<file path="config.mk">
export PLATFORM = ihp-sg13g2
export DESIGN_NAME = l2_ecc_err_monitor
export DESIGN_NICKNAME = d
export VERILOG_FILES = /design/src/rtl/l2_ecc_err_monitor.sv
export SDC_FILE = /design/constraint.sdc
export NUM_CORES = 1
export LEC_CHECK = 0
export ABC_CLOCK_PERIOD_IN_PS = 3000
export BUFFER_PORTS_ARGS = -buffer_cell sg13g2_buf_2
export CAP_MARGIN = 30
export CELL_PAD_IN_SITES_DETAIL_PLACEMENT = 2
export CELL_PAD_IN_SITES_GLOBAL_PLACEMENT = 2
export CORE_ASPECT_RATIO = 0.6
export CORE_UTILIZATION = 38
export DETAILED_ROUTE_END_ITERATION = 7
export GPL_TIMING_DRIVEN = 0
export PLACE_DENSITY = 0.92
export SKIP_CTS_REPAIR_TIMING = 1
export SKIP_LAST_GASP = 1
export SYNTH_ARGS = -nofsm -noshare
export SYNTH_HDL_FRONTEND = slang
export SYNTH_SLANG_ARGS = --single-unit
</file>
<file path="constraint.sdc">
create_clock -name clk_i -period 3 [get_ports clk_i]
set_input_delay 0.45 -clock clk_i [delete_from_list [all_inputs] [get_ports clk_i]]
set_output_delay 0.45 -clock clk_i [all_outputs]
set_load 0.02 [all_outputs]
</file>
<file path="src/rtl/l2_ecc_err_monitor.sv">
// l2_ecc_err_monitor: passive ECC-error monitor on the L2 AXI R/B response path with a flat register port.
// Define L2_ECC_MON_IRQ_EN to build the threshold interrupt (THRESH, CTRL.irq_en, STATUS.irq_pend, IRQ state).
module l2_ecc_err_monitor #(
   parameter int unsigned AxiIdWidth   = 5,
   parameter int unsigned AxiUserWidth = 1,
   parameter int unsigned EccErrBit    = 0,
   parameter int unsigned CntWidth     = 16
) (
   input  logic                    clk_i,
   input  logic                    rst_ni,
   input  logic                    r_valid_i,
   input  logic                    r_ready_i,
   input  logic [AxiIdWidth-1:0]   r_id_i,
   input  logic [AxiUserWidth-1:0] r_user_i,
   input  logic                    b_valid_i,
   input  logic                    b_ready_i,
   input  logic [AxiIdWidth-1:0]   b_id_i,
   input  logic [AxiUserWidth-1:0] b_user_i,
   input  logic                    reg_valid_i,
   input  logic                    reg_write_i,
   input  logic [4:0]              reg_addr_i,
   input  logic [31:0]             reg_wdata_i,
   output logic                    reg_ready_o,
   output logic [31:0]             reg_rdata_o,
   output logic                    reg_error_o,
   output logic                    ecc_error_o,
   output logic                    irq_o
);

   typedef enum logic [1:0] {
      ARMED    = 2'd0,
      CAPTURED = 2'd1,
      IRQ      = 2'd2
   } state_e;

   localparam logic [4:0] ADDR_STATUS = 5'h00;
   localparam logic [4:0] ADDR_R_CNT  = 5'h04;
   localparam logic [4:0] ADDR_B_CNT  = 5'h08;
   localparam logic [4:0] ADDR_FIRST  = 5'h0C;
   localparam logic [4:0] ADDR_THRESH = 5'h10;
   localparam logic [4:0] ADDR_CTRL   = 5'h14;
   localparam logic [4:0] ADDR_CLEAR  = 5'h18;

   function automatic logic is_sat(input logic [CntWidth-1:0] v);
      return &v;
   endfunction

   function automatic logic [CntWidth-1:0] sat_inc(input logic [CntWidth-1:0] v);
      return is_sat(v) ? v : v + CntWidth'(1);
   endfunction

   logic                  r_evt, b_evt;
   logic                  req_acc, addr_ok, clr;
   logic                  en_q;
   logic [CntWidth-1:0]   r_cnt_q, b_cnt_q;
   logic [CntWidth-1:0]   r_cnt_base, b_cnt_base;
   logic                  r_ovf_q, b_ovf_q;
   logic                  r_ovf_base, b_ovf_base;
   logic                  err_seen_q;
   logic                  irq_pend_q;
   logic                  irq_en_q;
   logic [CntWidth-1:0]   thresh_q;
   logic [AxiIdWidth-1:0] first_id_q;
   logic                  first_ch_q;
   state_e                state_q, state_base;
   logic [31:0]           rd_val;
   logic                  unused_in;

   assign unused_in = ^{reg_wdata_i, r_user_i, b_user_i};

   assign r_evt = en_q & r_valid_i & r_ready_i & r_user_i[EccErrBit];
   assign b_evt = en_q & b_valid_i & b_ready_i & b_user_i[EccErrBit];

   // A request is taken only when no completion pulse is on the bus, giving one idle cycle per access.
   assign req_acc = reg_valid_i & ~reg_ready_o;
   assign addr_ok = (reg_addr_i[1:0] == 2'b00) && (reg_addr_i <= ADDR_CLEAR);
   assign clr     = req_acc & reg_write_i & (reg_addr_i == ADDR_CLEAR);

   // CLEAR takes effect before any event of the same cycle is accounted.
   assign r_cnt_base = clr ? '0 : r_cnt_q;
   assign b_cnt_base = clr ? '0 : b_cnt_q;
   assign r_ovf_base = clr ? 1'b0 : r_ovf_q;
   assign b_ovf_base = clr ? 1'b0 : b_ovf_q;
   assign state_base = clr ? ARMED : state_q;

   always_ff @(posedge clk_i) begin
      if (!rst_ni) begin
         r_cnt_q <= '0;
         b_cnt_q <= '0;
         r_ovf_q <= 1'b0;
         b_ovf_q <= 1'b0;
      end else begin
         r_cnt_q <= r_evt ? sat_inc(r_cnt_base) : r_cnt_base;
         b_cnt_q <= b_evt ? sat_inc(b_cnt_base) : b_cnt_base;
         r_ovf_q <= r_ovf_base | (r_evt & is_sat(r_cnt_base));
         b_ovf_q <= b_ovf_base | (b_evt & is_sat(b_cnt_base));
      end
   end

`ifdef L2_ECC_MON_IRQ_EN
   logic [CntWidth:0] cnt_sum;
   logic              thr_hit;

   // Sum is one bit wider than the counters so two saturated counters never wrap.
   assign cnt_sum = {1'b0, r_cnt_q} + {1'b0, b_cnt_q};
   assign thr_hit = irq_en_q && (thresh_q != '0) && (cnt_sum >= {1'b0, thresh_q});
   assign irq_o   = irq_pend_q & irq_en_q;
`else
   assign irq_pend_q = 1'b0;
   assign irq_en_q   = 1'b0;
   assign thresh_q   = '0;
   assign irq_o      = 1'b0;
`endif

   always_ff @(posedge clk_i) begin
      if (!rst_ni) begin
         state_q    <= ARMED;
         err_seen_q <= 1'b0;
         first_id_q <= '0;
         first_ch_q <= 1'b0;
`ifdef L2_ECC_MON_IRQ_EN
         irq_pend_q <= 1'b0;
`endif
      end else begin
         if (clr) begin
            state_q    <= ARMED;
            err_seen_q <= 1'b0;
            first_id_q <= '0;
            first_ch_q <= 1'b0;
`ifdef L2_ECC_MON_IRQ_EN
            irq_pend_q <= 1'b0;
`endif
         end
         case (state_base)
            ARMED: begin
               if (r_evt | b_evt) begin
                  state_q    <= CAPTURED;
                  err_seen_q <= 1'b1;
                  first_id_q <= r_evt ? r_id_i : b_id_i;
                  first_ch_q <= ~r_evt;
               end
            end
            CAPTURED: begin
`ifdef L2_ECC_MON_IRQ_EN
               if (thr_hit) begin
                  state_q    <= IRQ;
                  irq_pend_q <= 1'b1;
               end
`endif
            end
            default: begin
            end
         endcase
      end
   end

   always_ff @(posedge clk_i) begin
      if (!rst_ni) begin
         en_q <= 1'b0;
`ifdef L2_ECC_MON_IRQ_EN
         irq_en_q <= 1'b0;
         thresh_q <= '0;
`endif
      end else if (req_acc && reg_write_i) begin
         case (reg_addr_i)
            ADDR_CTRL: begin
               en_q <= reg_wdata_i[0];
`ifdef L2_ECC_MON_IRQ_EN
               irq_en_q <= reg_wdata_i[1];
`endif
            end
`ifdef L2_ECC_MON_IRQ_EN
            ADDR_THRESH: thresh_q <= reg_wdata_i[CntWidth-1:0];
`endif
            default: begin
            end
         endcase
      end
   end

   always_comb begin
      rd_val = '0;
      case (reg_addr_i)
         ADDR_STATUS: rd_val[3:0] = {irq_pend_q, b_ovf_q, r_ovf_q, err_seen_q};
         ADDR_R_CNT:  rd_val[CntWidth-1:0] = r_cnt_q;
         ADDR_B_CNT:  rd_val[CntWidth-1:0] = b_cnt_q;
         ADDR_FIRST: begin
            rd_val[AxiIdWidth-1:0] = first_id_q;
            rd_val[31]             = first_ch_q;
         end
         ADDR_THRESH: rd_val[CntWidth-1:0] = thresh_q;
         ADDR_CTRL:   rd_val[1:0] = {irq_en_q, en_q};
         default: begin
         end
      endcase
   end

   // Response stage: read data is captured at the sampling edge and presented for one cycle.
   always_ff @(posedge clk_i) begin
      if (!rst_ni) begin
         reg_ready_o <= 1'b0;
         reg_rdata_o <= '0;
         reg_error_o <= 1'b0;
      end else begin
         reg_ready_o <= req_acc;
         reg_error_o <= req_acc & ~addr_ok;
         reg_rdata_o <= (req_acc && !reg_write_i && addr_ok) ? rd_val : '0;
      end
   end

   assign ecc_error_o = err_seen_q;

endmodule

</file>
# Yosys cells after proc, flatten, opt, wreduce, memory -nomap -nowiden
# Cells that the tools add are included.
[word_totals]
regBits = 78
inputBits = 57
wordCells = 78
[classes]
magnitude_cmp = 1
n_eq_ne = 5
n_bitwise = 18
addsub = 2
n_mux = 25
n_reduce_logical = 13
[op_table]
columns = ["cell", "count"]
rows = [
  ["two-way mux 16 bit", 6],
  ["adder 16 x 1 -> 16 bit (second input constant)", 2],
  ["AND reduction 16 bit", 2],
  ["case mux 11 bit (2 select lines)", 1],
  ["two-way mux 5 bit", 4],
  ["AND 1 bit", 12],
  ["== test 5 x 4 -> 1 bit (second input constant)", 2],
  ["== test 5 bit (second input constant)", 2],
  ["case mux 2 bit (5 select lines)", 1],
  ["two-way mux 1 bit", 8],
  ["case mux 2 bit (4 select lines)", 1],
  ["two-way mux 2 bit", 3],
  ["== test 5 x 3 -> 1 bit (second input constant)", 1],
  ["<= comparator 5 bit (second input constant)", 1],
  ["zero test 5 bit", 1],
  ["logical AND 1 bit", 4],
  ["zero test 2 bit", 2],
  ["AND reduction 2 bit", 2],
  ["NOT 1 bit", 3],
  ["OR 1 bit", 3],
  ["case mux 1 bit (3 select lines)", 1],
  ["AND reduction 3 bit", 1],
  ["zero test 1 bit", 1],
]

# Depth between registers and ports, before layout
# Gate-level depths: netlist (run 1).
[depth]
word_depth = 8
mapped_depth = 6

# Least setup slack after synthesis (run 1)
# Ideal clock, no wire load.
[synth_path]
path_type = "in2reg"
startpoint = "input b_user_i"
endpoint = "register b_cnt_q[1]"
t_arrival_ns = 1.368
n_path_buf = 2
setup_slack_ns = 1.506
cell_stages = 6
cell_sequence = "nand4_1 > buf_4 > nor4_2 > nand4_1 > buf_4 > a21oi_1"
[synth_between]
elab_chain_len = 2
[synth_rtl]
columns = ["element", "line", "source"]
rows = [
  ["start: declaration", "18", "input logic [AxiUserWidth-1:0] b_user_i,"],
  ["AND 1 bit", "72", "assign b_evt = en_q & b_valid_i & b_ready_i & b_user_i[EccErrBit];"],
  ["two-way mux 16 bit", "94", "b_cnt_q <= b_evt ? sat_inc(b_cnt_base) : b_cnt_base;"],
  ["end signal: assignment", "94", ""],
  ["end: declaration", "55", "logic [CntWidth-1:0] r_cnt_q, b_cnt_q;"],
]
# No other way between the ends.
# A chain may end at the register's enable or synchronous reset.

# Final worst setup path (run 1)
[layout_path]
startpoint = "register b_cnt_q[4]"
endpoint = "register b_cnt_q[7]"
[layout_between]
elab_chain_len = 4
[layout_rtl]
columns = ["element", "line", "source"]
rows = [
  ["two-way mux 16 bit (*)", "81", "assign b_cnt_base = clr ? '0 : b_cnt_q;"],
  ["adder 16 x 1 -> 16 bit / AND reduction 16 bit (equally long branches)", "49, 45", ""],
  ["two-way mux 16 bit (*)", "49", "return is_sat(v) ? v : v + CntWidth'(1);"],
  ["two-way mux 16 bit (*)", "94", ""],
]
# Every way passes the cells marked *; elsewhere a longest branch is shown, timed or not.

==> reports/results.txt, run 1 <==
The H-tree depth reported by CTS is 4. The run gives 25,300 um as the global-route wire length before repair. The number of global-route vias before repair was 3,388; the mean post-synth cell area was 16.5 sq um. The register cell area after layout came out at 3090 sq um.

The repair_antennas step left the layout with diodes totalling 0. The most numerous cell type found on the critical path is buf_1. The actual transition at the worst max-transition pin was 0.300 ns. Largest fanout of any net on the critical path: 8. TritonCTS built the clock tree. Register area share after synthesis: 0.505. The signal on the critical path passes through buf_2, buf_1, nand4_1, nor4_2, buf_1, nand4_1, buf_4, buf_1, a21oi_1. STA classifies the critical path endpoint as a flip-flop. In the layout the commonest cells are 63 x dfrbpq_1, 63 x tiehi, 54 x buf_1, 46 x buf_2, 31 x nand2_1. The fraction of Metal4 tracks used by global routing was 0.00391.

The die covers 26,500 sq um. Part of the total power dissipated in the clock network: 0.479. Relative slew slack: 0.880.

The run gives 0.491 as the sequential fraction of design power. The run gives 1.96 mW as the internal power consumption. The initial antenna violation count was 0. The area added between synthesis and finish is 30.4%, and the Metal2 track utilization from global routing is 0.205.

The largest individual stage delay along the critical path comes from the cell nand4_1. The critical path contains buffers and inverters numbering 5 combined. Counting every sink on the clock net gives 63.

The later pin in the worst-skew pair is clocked with a latency of 0.30 ns. The congestion estimate from routability-driven global placement came to 0.471. The top flip-flop cell by instance count after synthesis was dfrbpq_1. The data arrival at the endpoint of the critical path is 1.99 ns, and the required arrival time at the worst endpoint is 3.16 ns. Setup repair after global routing left no endpoint under its margin.

After detailed routing, the number of remaining DRC violations is 0. The area share of the largest cell type after synthesis is 0.505. The routed design could run at a clock period as short as 1.82 ns. For this run, the detailed router's first-pass iteration total came to 4.

The logs give 17 for the number of clock buffers inserted by TritonCTS and 0.140 for the fraction of Metal3 tracks used by global routing. The logs give 587 for the net count reported at finish and 0 ns for the accumulated negative setup slack. The count of placed standard cells including taps was 511; the total wire length was 16,300 um. The checks that failed: fanout limit. Broken down by cell family, the worst path's largest delay share belongs to buffers and inverters. Post-synth design cell area: 6110 sq um. The run gives 3,113 as the vias after detailed routing. The detailed router finished its first iteration with 110 violations. Max-cap violations in this run came to 0.

In this run the cell area measured after placement is 7220 sq um. Counting flops and latches in the post-synthesis netlist gives 63. The run gives 1 as the max-fanout violation count.

Once detail routing completed, the nets flagged for antenna violations numbered 0. The number of synthesis warnings came out at 1. After detailed routing, the average wire length per cell comes to 30.9 um.

Power spread over the standard cell area amounts to 291 nW/um^2. Detailed placement finished with a half-perimeter wire length of 12,300 um. Synthesis handed over a netlist of 370 instances. The die is 133 um tall. The run gives 0.030 as the relative contribution of combinational cells to total power.

Based on the critical path, the design can be clocked at up to 548 MHz. Startpoint type of the worst setup path: a flip-flop. The fraction of layout cells with a size suffix above 1 was 0.127; the count of input and output buffers was 45.

The total overflow left after global routing is 0. The tools report the largest net degree at the start of global routing as 17. Setup violations remaining at the end of the flow were counted as 0.

The tools report the setup skew after layout as 0.0119 ns. Summed over all nets, the switching power comes to 362 uW. Final hold analysis gives a worst-case slack of 0.285 ns. The filler cells instantiated in the layout total 985.

The tools report the number of pins with negative max-slew slack in the final report as 0. The run gives 0 as the hold violation count in the final report. Clock-pin slew was measured on the worst setup and hold paths at 0.03 ns. Post-route fraction of the period consumed by the critical path: 0.608. The die is 199 um wide. The floorplan has 25 rows. The maximum number of buffers from clock root to sink is 2. The total global-route track usage is 0.0854. On the worst path, the slowest cell contributes a delay of 0.28 ns.

The switching power as a share of total power was 0.156. The run gives 7970 sq um as the final standard cell area without fillers. Post-synthesis cell type with the largest combined area: dfrbpq_1. Summing all multi-input logic gate instances after layout gives 2650 sq um. Yosys attributes the largest share of cell area to dfrbpq_1 50%, a21oi_1 4.3%, buf_1 4.2%.

The number of ports placed on the die boundary came out at 93. Synthesis instantiated 31 different standard cells from the library. The type of the worst setup path was flip-flop to flip-flop.

In this run the static leakage power is 496 nW. The run gives 15,400 sq um as the area of the core. The finished layout holds 529 standard cells, fillers aside.

In this run the most used layer during global routing was Metal2. The cell at the root of the clock tree was buf_8. Dividing the detail-routed via count by the number of cells gives 5.88.

The worst hold path class is flip-flop to flip-flop. Tap insertion was completed with 0 tapcells. The flow ran to the end, but the final reports show violations. The worst ir drop on vdd is 5250 uV.

The run gives 0.396 as the initial core utilization.
worst reg2reg max path: stages (launching register included):
cell      delay [ns]
dfrbpq_1        0.18
buf_2           0.08
buf_1           0.17
nand4_1         0.16
nor4_2          0.17
buf_1           0.22
nand4_1         0.28
buf_4           0.15
buf_1           0.16
a21oi_1         0.10
area by class of cell:
cell class | instances | share of cell area
plain buffers | 38 | 0.0366
clock buffers | 17 | 0.0940
clock inverters | 1 | 0.000683
inverters | 12 | 0.00819
multi-input cells | 255 | 0.333
flip-flops and latches | 63 | 0.387
tie cells | 79 | 0.0719
repair buffers | 64 | 0.0685
flip-flops by register name (all words and copies together), names as in the netlist:
| name | cells |
|---|---|
| r_cnt_q | 16 |
| en_q | 1 |
| r_ovf_q | 1 |
| reg_rdata_o | 17 |
| first_ch_q | 1 |
| ecc_error_o | 1 |
| first_id_q | 5 |
| b_cnt_q | 16 |
| reg_ready_o | 1 |
| state_q | 2 |
| reg_error_o | 1 |
| b_ovf_q | 1 |
cells in the mapped netlist (all sizes together), types with 3 or more instances:
library cell,instances
and3,15
a221oi,5
a22oi,15
nor2b,7
nand2b,3
mux2,8
and4,12
nor4,6
inv,12
nor2,28
and2,14
nand4,22
nand2,31
or2,3
xor2,8
nor3,17
dfrbpq,63
nand3,15
a21oi,29
buf,38
o21ai,9
power groups by stage:
stage / clock (mW) / combinational, mW / sequential, mW
after floorplan: 0 / 0.0379 / 1.15
after global placement: 0 / 0.0598 / 1.15
after detailed placement: 0 / 0.0646 / 1.15
after CTS: 1.13 / 0.0651 / 1.14
after global routing: 1.17 / 0.0764 / 1.14
final: 1.11 / 0.0690 / 1.14
stage by stage:
step / util / total power, mW / setup slack (ns)
finish: 0.517 / 2.32 / 1.18
detailed placement: 0.468 / 1.21 / 0.950
global placement: 0.459 / 1.21 / 1.19
global route: 0.517 / 2.39 / 1.06
CTS: 0.517 / 2.34 / 1.23
floorplan: - / 1.19 / 1.51
logic make-up after synthesis:
family / Yosys count / share of synthesized area
simple gates: 178 / 0.282
flops: 63 / 0.505
compound gates: 58 / 0.0949
buf+inv: 50 / 0.0585
mux: 10 / 0.0362
xor+xnor: 9 / 0.0214
other cells: 2 / 0.00237
path summary, 6_finish.rpt:
check	to	slack (ns)	cells after the start	from
min reg2reg	state_q[1]$_SDFF_PN0_	0.29	1	state_q[1]$_SDFF_PN0_
max reg2reg	b_cnt_q[7]$_SDFF_PN0_	1.18	9	b_cnt_q[4]$_SDFF_PN0_
min	state_q[1]$_SDFF_PN0_	0.29	1	state_q[1]$_SDFF_PN0_
max	b_cnt_q[7]$_SDFF_PN0_	1.18	9	b_cnt_q[4]$_SDFF_PN0_
metal layers:
metal	routed length, um	vias up
Metal5	61	-
Metal1	-	1607
Metal3	7260	58
Metal4	310	8
Metal2	8720	1440
Note: power is estimated with default switching activity, not from simulation.
==> inputs of run 2 (changes only) <==
- ABC_AREA: not set -> 1
- ABC_CLOCK_PERIOD_IN_PS: 3000 -> 1900
- CORE_UTILIZATION: 38 -> 34
- PLACE_DENSITY: 0.92 -> 0.86
- clock period: 3 -> 1.9 ns (I/O delays scaled with it)
==> run 2 against run 1 <==
Effect of this change: first-iteration DRC count grew 6.4%; critical endpoint is now b_cnt_q[13]$_SDFF_PN0_; design area grew 3.6%; worst hold slack lost 0.12 ns; the flow still finishes with violations (fanout limit); clock skew shrank 0.0065 ns; total power grew 57%; utilization shrank 5.5 points; setup slack lost 1.1 ns; synthesized cell count grew 18%; global-route usage shrank 0.35 points; via count grew 6.7%.
==> reports/results.txt, run 2 <==
The flow ran to the end, but the final reports show violations. The final reports fail on fanout limit. The number of clock buffers added by TritonCTS is 17.

The placed instances occupy a cell area of 7370 sq um. The flip-flop count of the largest register after layout was 17. The number of cells produced by synthesis is 436. The floorplan step defined a die boundary enclosing 29,600 sq um. The tools report the hold violation count in the final report as 0. More flip-flops sit in one register than any other, and that register is reg_rdata_o. The number of synthesis warnings is 1. The area growth from synthesis to layout is 31.1%. The detail route stage leaves a number of antenna-violating nets equal to 0. Dividing the detail-routed wire length by the instance count gives 29.9 um. For the number of DRC markers in iteration 0, the log shows 117. The later pin in the worst-skew pair is clocked with a latency of 0.30 ns. The floorplan die height works out to 140 um.

The finished layout holds 605 standard cells, fillers aside. Leaving out fill and tap cells, the most frequent cells in the layout are 74 x nand2_1, 63 x dfrbpq_1, 63 x tiehi, 52 x buf_1, 51 x buf_2. 0 antenna diodes ended up in the layout.

The initial antenna violation count was 0. The startpoint identified for the worst hold timing path is reg_wdata_i[0]. Leaving out fill and tap cells, the most frequent cell in the layout is nand2_1.

The logs give 0.450 for the last weighted congestion value of the routability-driven placer and 4 for the length of the first detailed-routing pass in iterations. The post-synth design cell area was 6300 sq um. The run gives 14,100 um as the post-detailed-placement half-perimeter wirelength. After clock tree synthesis, the clock-pin slew on the worst setup and hold paths is 0.03 ns.

Counting distinct cell types in the post-synthesis netlist gives 31. For the leakage power, the log shows 626 nW. Worst hold path class: input port to flip-flop. The clock passes through at most 2 buffers. At the pin with the least slew margin, the transition time is 0.313 ns.

The ratio of total power to cell area came out at 443 nW/um^2. The top flip-flop cell by instance count after synthesis is dfrbpq_1. Post-synthesis cell type with the largest combined area: dfrbpq_1. The initialized floorplan defines 27 standard-cell rows. The run gives 0 as the number of maximum-capacitance constraint violations. The cell with the most instances after synthesis is nand2_1.

In this run the horizontal extent of the chip is 211 um. In the final layout, the registers with the most flip-flops are reg_rdata_o x17, b_cnt_q x16, r_cnt_q x16. The logs give 3,664 for the number of global-route vias before repair and 0.352 for the initial core utilization. The area share of the largest cell type after synthesis is 0.490.

The total congestion overflow after global routing was 0; the number of flip-flops and latches in the synthesized netlist was 63. Worst flop-to-flop path startpoint: reg_ready_o$_SDFF_PN0_. The logs give 17 for the largest net degree at the start of global routing and 1 for the max-fanout violation count.

The setup path with the least slack is of type flip-flop to flip-flop. The fraction of layout cells with a size suffix above 1 is 0.159. The worst setup path is launched from a flip-flop. TritonCTS built the clock tree. The most critical setup path has its startpoint at reg_ready_o$_SDFF_PN0_. The relative slew slack was 0.875. The required arrival time at the worst endpoint is 2.07 ns, and the post-route fraction of the period consumed by the critical path is 0.943.

After detailed routing, the number of vias per cell comes to 5.49. On the final layout, the worst hold slack is 0.163 ns. After the last flow step, the layout net total stands at 663. The run gives 4 as the H-tree depth reported by CTS. The worst path needs 1.79 ns of the cycle, external delays included.

The first global-routing pass estimated 26,800 um of wire. The design received a total of 0 well taps at floorplan. After layout, the worst setup slack is 0.109 ns. The total global-route track usage is 0.0819.

For this design the top-level I/O count stands at 93. Across the VDD grid, the largest voltage drop is 18,900 uV. In this run the mean area of a mapped cell was 14.4 sq um. The tools report the number of clock sinks as 63. The tools report the kind of end point of the critical path as a flip-flop. The tree is rooted in a buf_8. Including well taps, the total number of placed cells is 573. The logs give 18,100 um for the total wire length and 0 for the number of pins with negative max-slew slack in the final report.

For the worst setup path, the data arrival time is 1.96 ns. After synthesis, the most frequently instantiated cells are 74 x nand2_1, 63 x dfrbpq_1, 49 x nor2_1, 39 x inv_1, 34 x a21oi_1. The largest fanout of any net on the critical path came out at 8. Static timing analysis puts the maximum clock frequency at 558 MHz. The count of input and output buffers came out at 45. The floorplan step defined a core boundary enclosing 17,900 sq um. Summed over all failing endpoints, the final setup total negative slack is 0 ns. The setup skew after layout is 0.00539 ns, and the final setup violation count is 0.

Yosys attributes the largest share of cell area to dfrbpq_1 49%, nand2_1 8.5%, nor2_1 5.6%. At the placement stage, the worst setup path has a slack of -0.392 ns. In the routed design, unresolved DRC markers number 0.

The reg2reg setup slack was 0.11 ns; the vias after detailed routing was 3,321. After routing the design area is 8260 sq um. Register area share after synthesis: 0.490.
## run 2: where the power goes
group          internal [mW]  total, mW  switching [mW]
clock network           1.26       1.75           0.492
registers               1.80       1.80         0.00106
logic                 0.0290      0.101          0.0724
## run 2: layer usage
metal   vias up  track usage  wire length [um]
Metal1     1737            -                 -
Metal2     1548        0.197              9710
Metal3       36        0.137              8130
Metal4        0      0.00184               244
Metal5        -            0                 0
## run 2: metrics by stage
step                       util  power (mW)
after detailed placement  0.412        1.91
final                     0.462        3.65
after CTS                 0.455        3.67
after global placement    0.406        1.90
after global routing      0.462        3.75
after floorplan               -        1.87
## run 2: path summary, 6_finish.rpt
path / end / depth (start not counted)
max: b_cnt_q[13]$_SDFF_PN0_ / 13
min: en_q$_SDFFE_PN0P_ / 3
max reg2reg: b_cnt_q[13]$_SDFF_PN0_ / 13
min reg2reg: state_q[1]$_SDFF_PN0_ / 1
## run 2: layout make-up
class,instances,area (sq um)
tie,79,573
timing repair buffer,74,626
inverter,41,227
fill,1205,9630
clock buffer,17,749
sequential,63,3090
multi-input combinational,299,2750
clock inverter,1,5.44
buffer,31,243
## run 2: kinds of logic (layout without fill, tap and decap cells)
group / count (synthesis) / in the layout / synth area share
and+or+nand+nor: 203 / 203 / 0.268
AOI/OAI and AO/OA: 87 / 87 / 0.145
buffers and inverters: 72 / 164 / 0.0746
DFF: 63 / 63 / 0.490
xor gates and xnor gates: 9 / 9 / 0.0207
other: 2 / 79 / 0.00231
## run 2: critical path, cell delays in order, from the launching register on
cell      delay [ns]
dfrbpq_1        0.20
nor3_2          0.06
inv_1           0.08
nor2_2          0.10
buf_1           0.09
nor2b_1         0.16
nand2_1         0.10
inv_1           0.13
nand2_1         0.10
nor3_2          0.13
nand3_1         0.15
buf_4           0.12
buf_2           0.16
a21oi_2         0.09
==> inputs of run 3 (changes only) <==
- ABC_AREA: 1 -> 0
- CORE_UTILIZATION: 34 -> 35
==> run 3 against run 2 <==
Effect of this change: the flow still finishes with violations (fanout limit); total power hardly changed; utilization is 1.6 points higher; combinational power is 7% higher; setup slack better by 0.14 ns; sequential share of layout area is 1.3 points higher; clock power hardly changed; worst hold slack better by 0.033 ns; flip-flop and latch count stayed put; global-route usage is 0.29 points lower; routed wire length is 11% lower; critical path depth is 4 lower; largest cell class unchanged.
==> reports/results.txt, run 3 (synthesis gave the netlist of run 1 again) <==
The worst hold path class is input port to flip-flop. After clock tree synthesis, the clock-pin slew on the worst setup and hold paths is 0.03 ns. The number of pins with negative max-slew slack in the final report is 0.

During placement, the flow inserted port buffers numbering 45. The number of clock sinks was 63. The final reports fail on fanout limit.

Data arrives at the worst endpoint at 1.81 ns. The total congestion overflow after global routing is 0, and the number of cells in the finished layout apart from fillers is 530. The worst setup path is of the flip-flop to flip-flop kind. The post-route fraction of the period consumed by the critical path works out to 0.868.

The floorplan die height came out at 137 um. The tool flagged a number of max-cap violations equal to 0. For the pin with the worst max-slew slack, the measured transition is 0.303 ns. The count of nets left with antenna violations once routing finished came out at 0.

Across all layers, the routed design uses 3,070 vias. The logs give 0.0111 ns for the setup skew after layout and 607 MHz for the maximum clock rate. In this run the worst path has a maximum fanout of 8. IR analysis of the VDD net gives a maximum drop of 5530 uV.

The max-fanout violation count is 1. Setup repair after global routing left no endpoint under its margin. For the last weighted congestion value of the routability-driven placer, the log shows 0.467. The die extent in x was 206 um. The flip-flop count of the largest register after layout is 17. After detailed routing, the number of remaining DRC violations is 0. The total global-route track usage was 0.0790; the hold violation count in the final report was 0. In this run, CTS created clock tree buffers numbering 17. The largest registers in the layout are reg_rdata_o x17, b_cnt_q x16, r_cnt_q x16. The region available for standard cell placement spans 16,700 sq um. The initial core utilization is 0.366, and the maximum number of buffers from clock root to sink is 2.

For the worst setup path, the data required time is 2.06 ns. The run gives 0 as the initial antenna violation count. After layout, the minimum clock period comes to 1.65 ns.

The fraction of layout cells with a size suffix above 1 was 0.126; the routed length per placed instance was 30.4 um. The first global-routing pass estimated 25,000 um of wire. After detailed routing, the number of vias per cell comes to 5.79. For the power consumption, the log shows 3.65 mW.

The number of rows created at floorplan came out at 26. The tree is rooted in a buf_8. Setup violations remaining at the end of the flow were counted as 0. The relative slew slack is 0.879, and the inserted tap cell count is 0. The run gives 6 as the length of the first detailed-routing pass in iterations.

TritonCTS built the clock tree. The tools report the H-tree depth reported by CTS as 4. The worst setup path is captured at a flip-flop. The area added between synthesis and finish was 30.5%; the largest net degree at the start of global routing was 17. The repair_antennas step left the layout with diodes totalling 0.

STA classifies the critical path startpoint as a flip-flop. Worst-skew pair later-pin latency: 0.30 ns. For the leakage power, the log shows 575 nW. For this block, the initial DRC count from the detailed router was 150. The logs give 511 for the count of placed standard cells including taps and 12,400 um for the post-detailed-placement half-perimeter wirelength.

With fillers left out, the area of the finished cells amounts to 7980 sq um. The tools report the total wire length as 16,100 um. The number of ports placed on the die boundary was 93. Power spread over the standard cell area amounts to 458 nW/um^2. In the layout the commonest cells are 63 x dfrbpq_1, 63 x tiehi, 55 x buf_1, 46 x buf_2, 31 x nand2_1. Once placement finished, the instance area stood at 7220 sq um.

For the final routed database, the setup TNS stands at 0 ns. The run finished, with violations left. The net count reported at finish came out at 588. The top register by number of flip-flops is reg_rdata_o. The die covers 28,200 sq um.

The tools report the number of global-route vias before repair as 3,398.
[run 3: cell count changes in the layout (fill, tap and decap cells not counted), moves of 6 or more]
cell      previous run  this run
inv_1               40        13
a21oi_2             10         0
nor3_1              11        17
o21ai_1             16         9
mux2_1               0         8
nand4_1              3        22
nor2_1              49        28
nand2b_1             9         3
nand3_1             23        15
a21o_1               6         0
and4_1               0        12
nand2_1             74        31
and2_1               2        14
and3_1               4        15
[run 3: final timing paths]
path / startpoint / endpoint / slack [ns] / depth (start not counted)
setup / recovery: b_cnt_q[4]$_SDFF_PN0_ / b_cnt_q[6]$_SDFF_PN0_ / 0.25 / 9
hold / removal: reg_valid_i / reg_ready_o$_SDFF_PN0_ / 0.20 / 3
setup reg to reg: b_cnt_q[4]$_SDFF_PN0_ / b_cnt_q[6]$_SDFF_PN0_ / 0.25 / 9
hold reg to reg: state_q[1]$_SDFF_PN0_ / state_q[1]$_SDFF_PN0_ / 0.28 / 1
[run 3: through the flow]
step           hold WS, ns  worst slack, ns  utilization
6_report             0.195            0.251        0.478
5_1_grt              0.181            0.124        0.478
4_1_cts              0.159            0.145        0.477
3_5_place_dp         0.276           0.0124        0.432
3_3_place_gp         0.274            0.234        0.424
2_1_floorplan        0.261            0.571            -
[run 3: critical path: stages (launching register included)]
cell      delay (ns)
dfrbpq_1        0.17
buf_2           0.07
buf_1           0.16
nand4_1         0.15
nor4_2          0.16
buf_1           0.22
nand4_1         0.17
buf_4           0.13
buf_1           0.16
a21oi_1         0.11
[run 3: power breakdown]
part / switching, mW / internal (mW)
registers: 0.000947 / 1.80
clock network: 0.486 / 1.26
logic: 0.0728 / 0.0349
total: 0.560 / 3.09
[run 3: layout make-up]
type	instances	area [sq um]
Fill cell	1078	8720
Sequential cell	63	3090
Clock inverter	1	5.44
Multi-Input combinational cell	255	2650
Buffer	38	292
Inverter	12	65.3
Tie cell	79	573
Timing Repair Buffer	65	553
Clock buffer	17	749
[run 3: routing by layer]
layer   wire, um  GRT usage
Metal5        46          0
Metal4       245          0
Metal3      7220      0.128
Metal2      8600      0.195
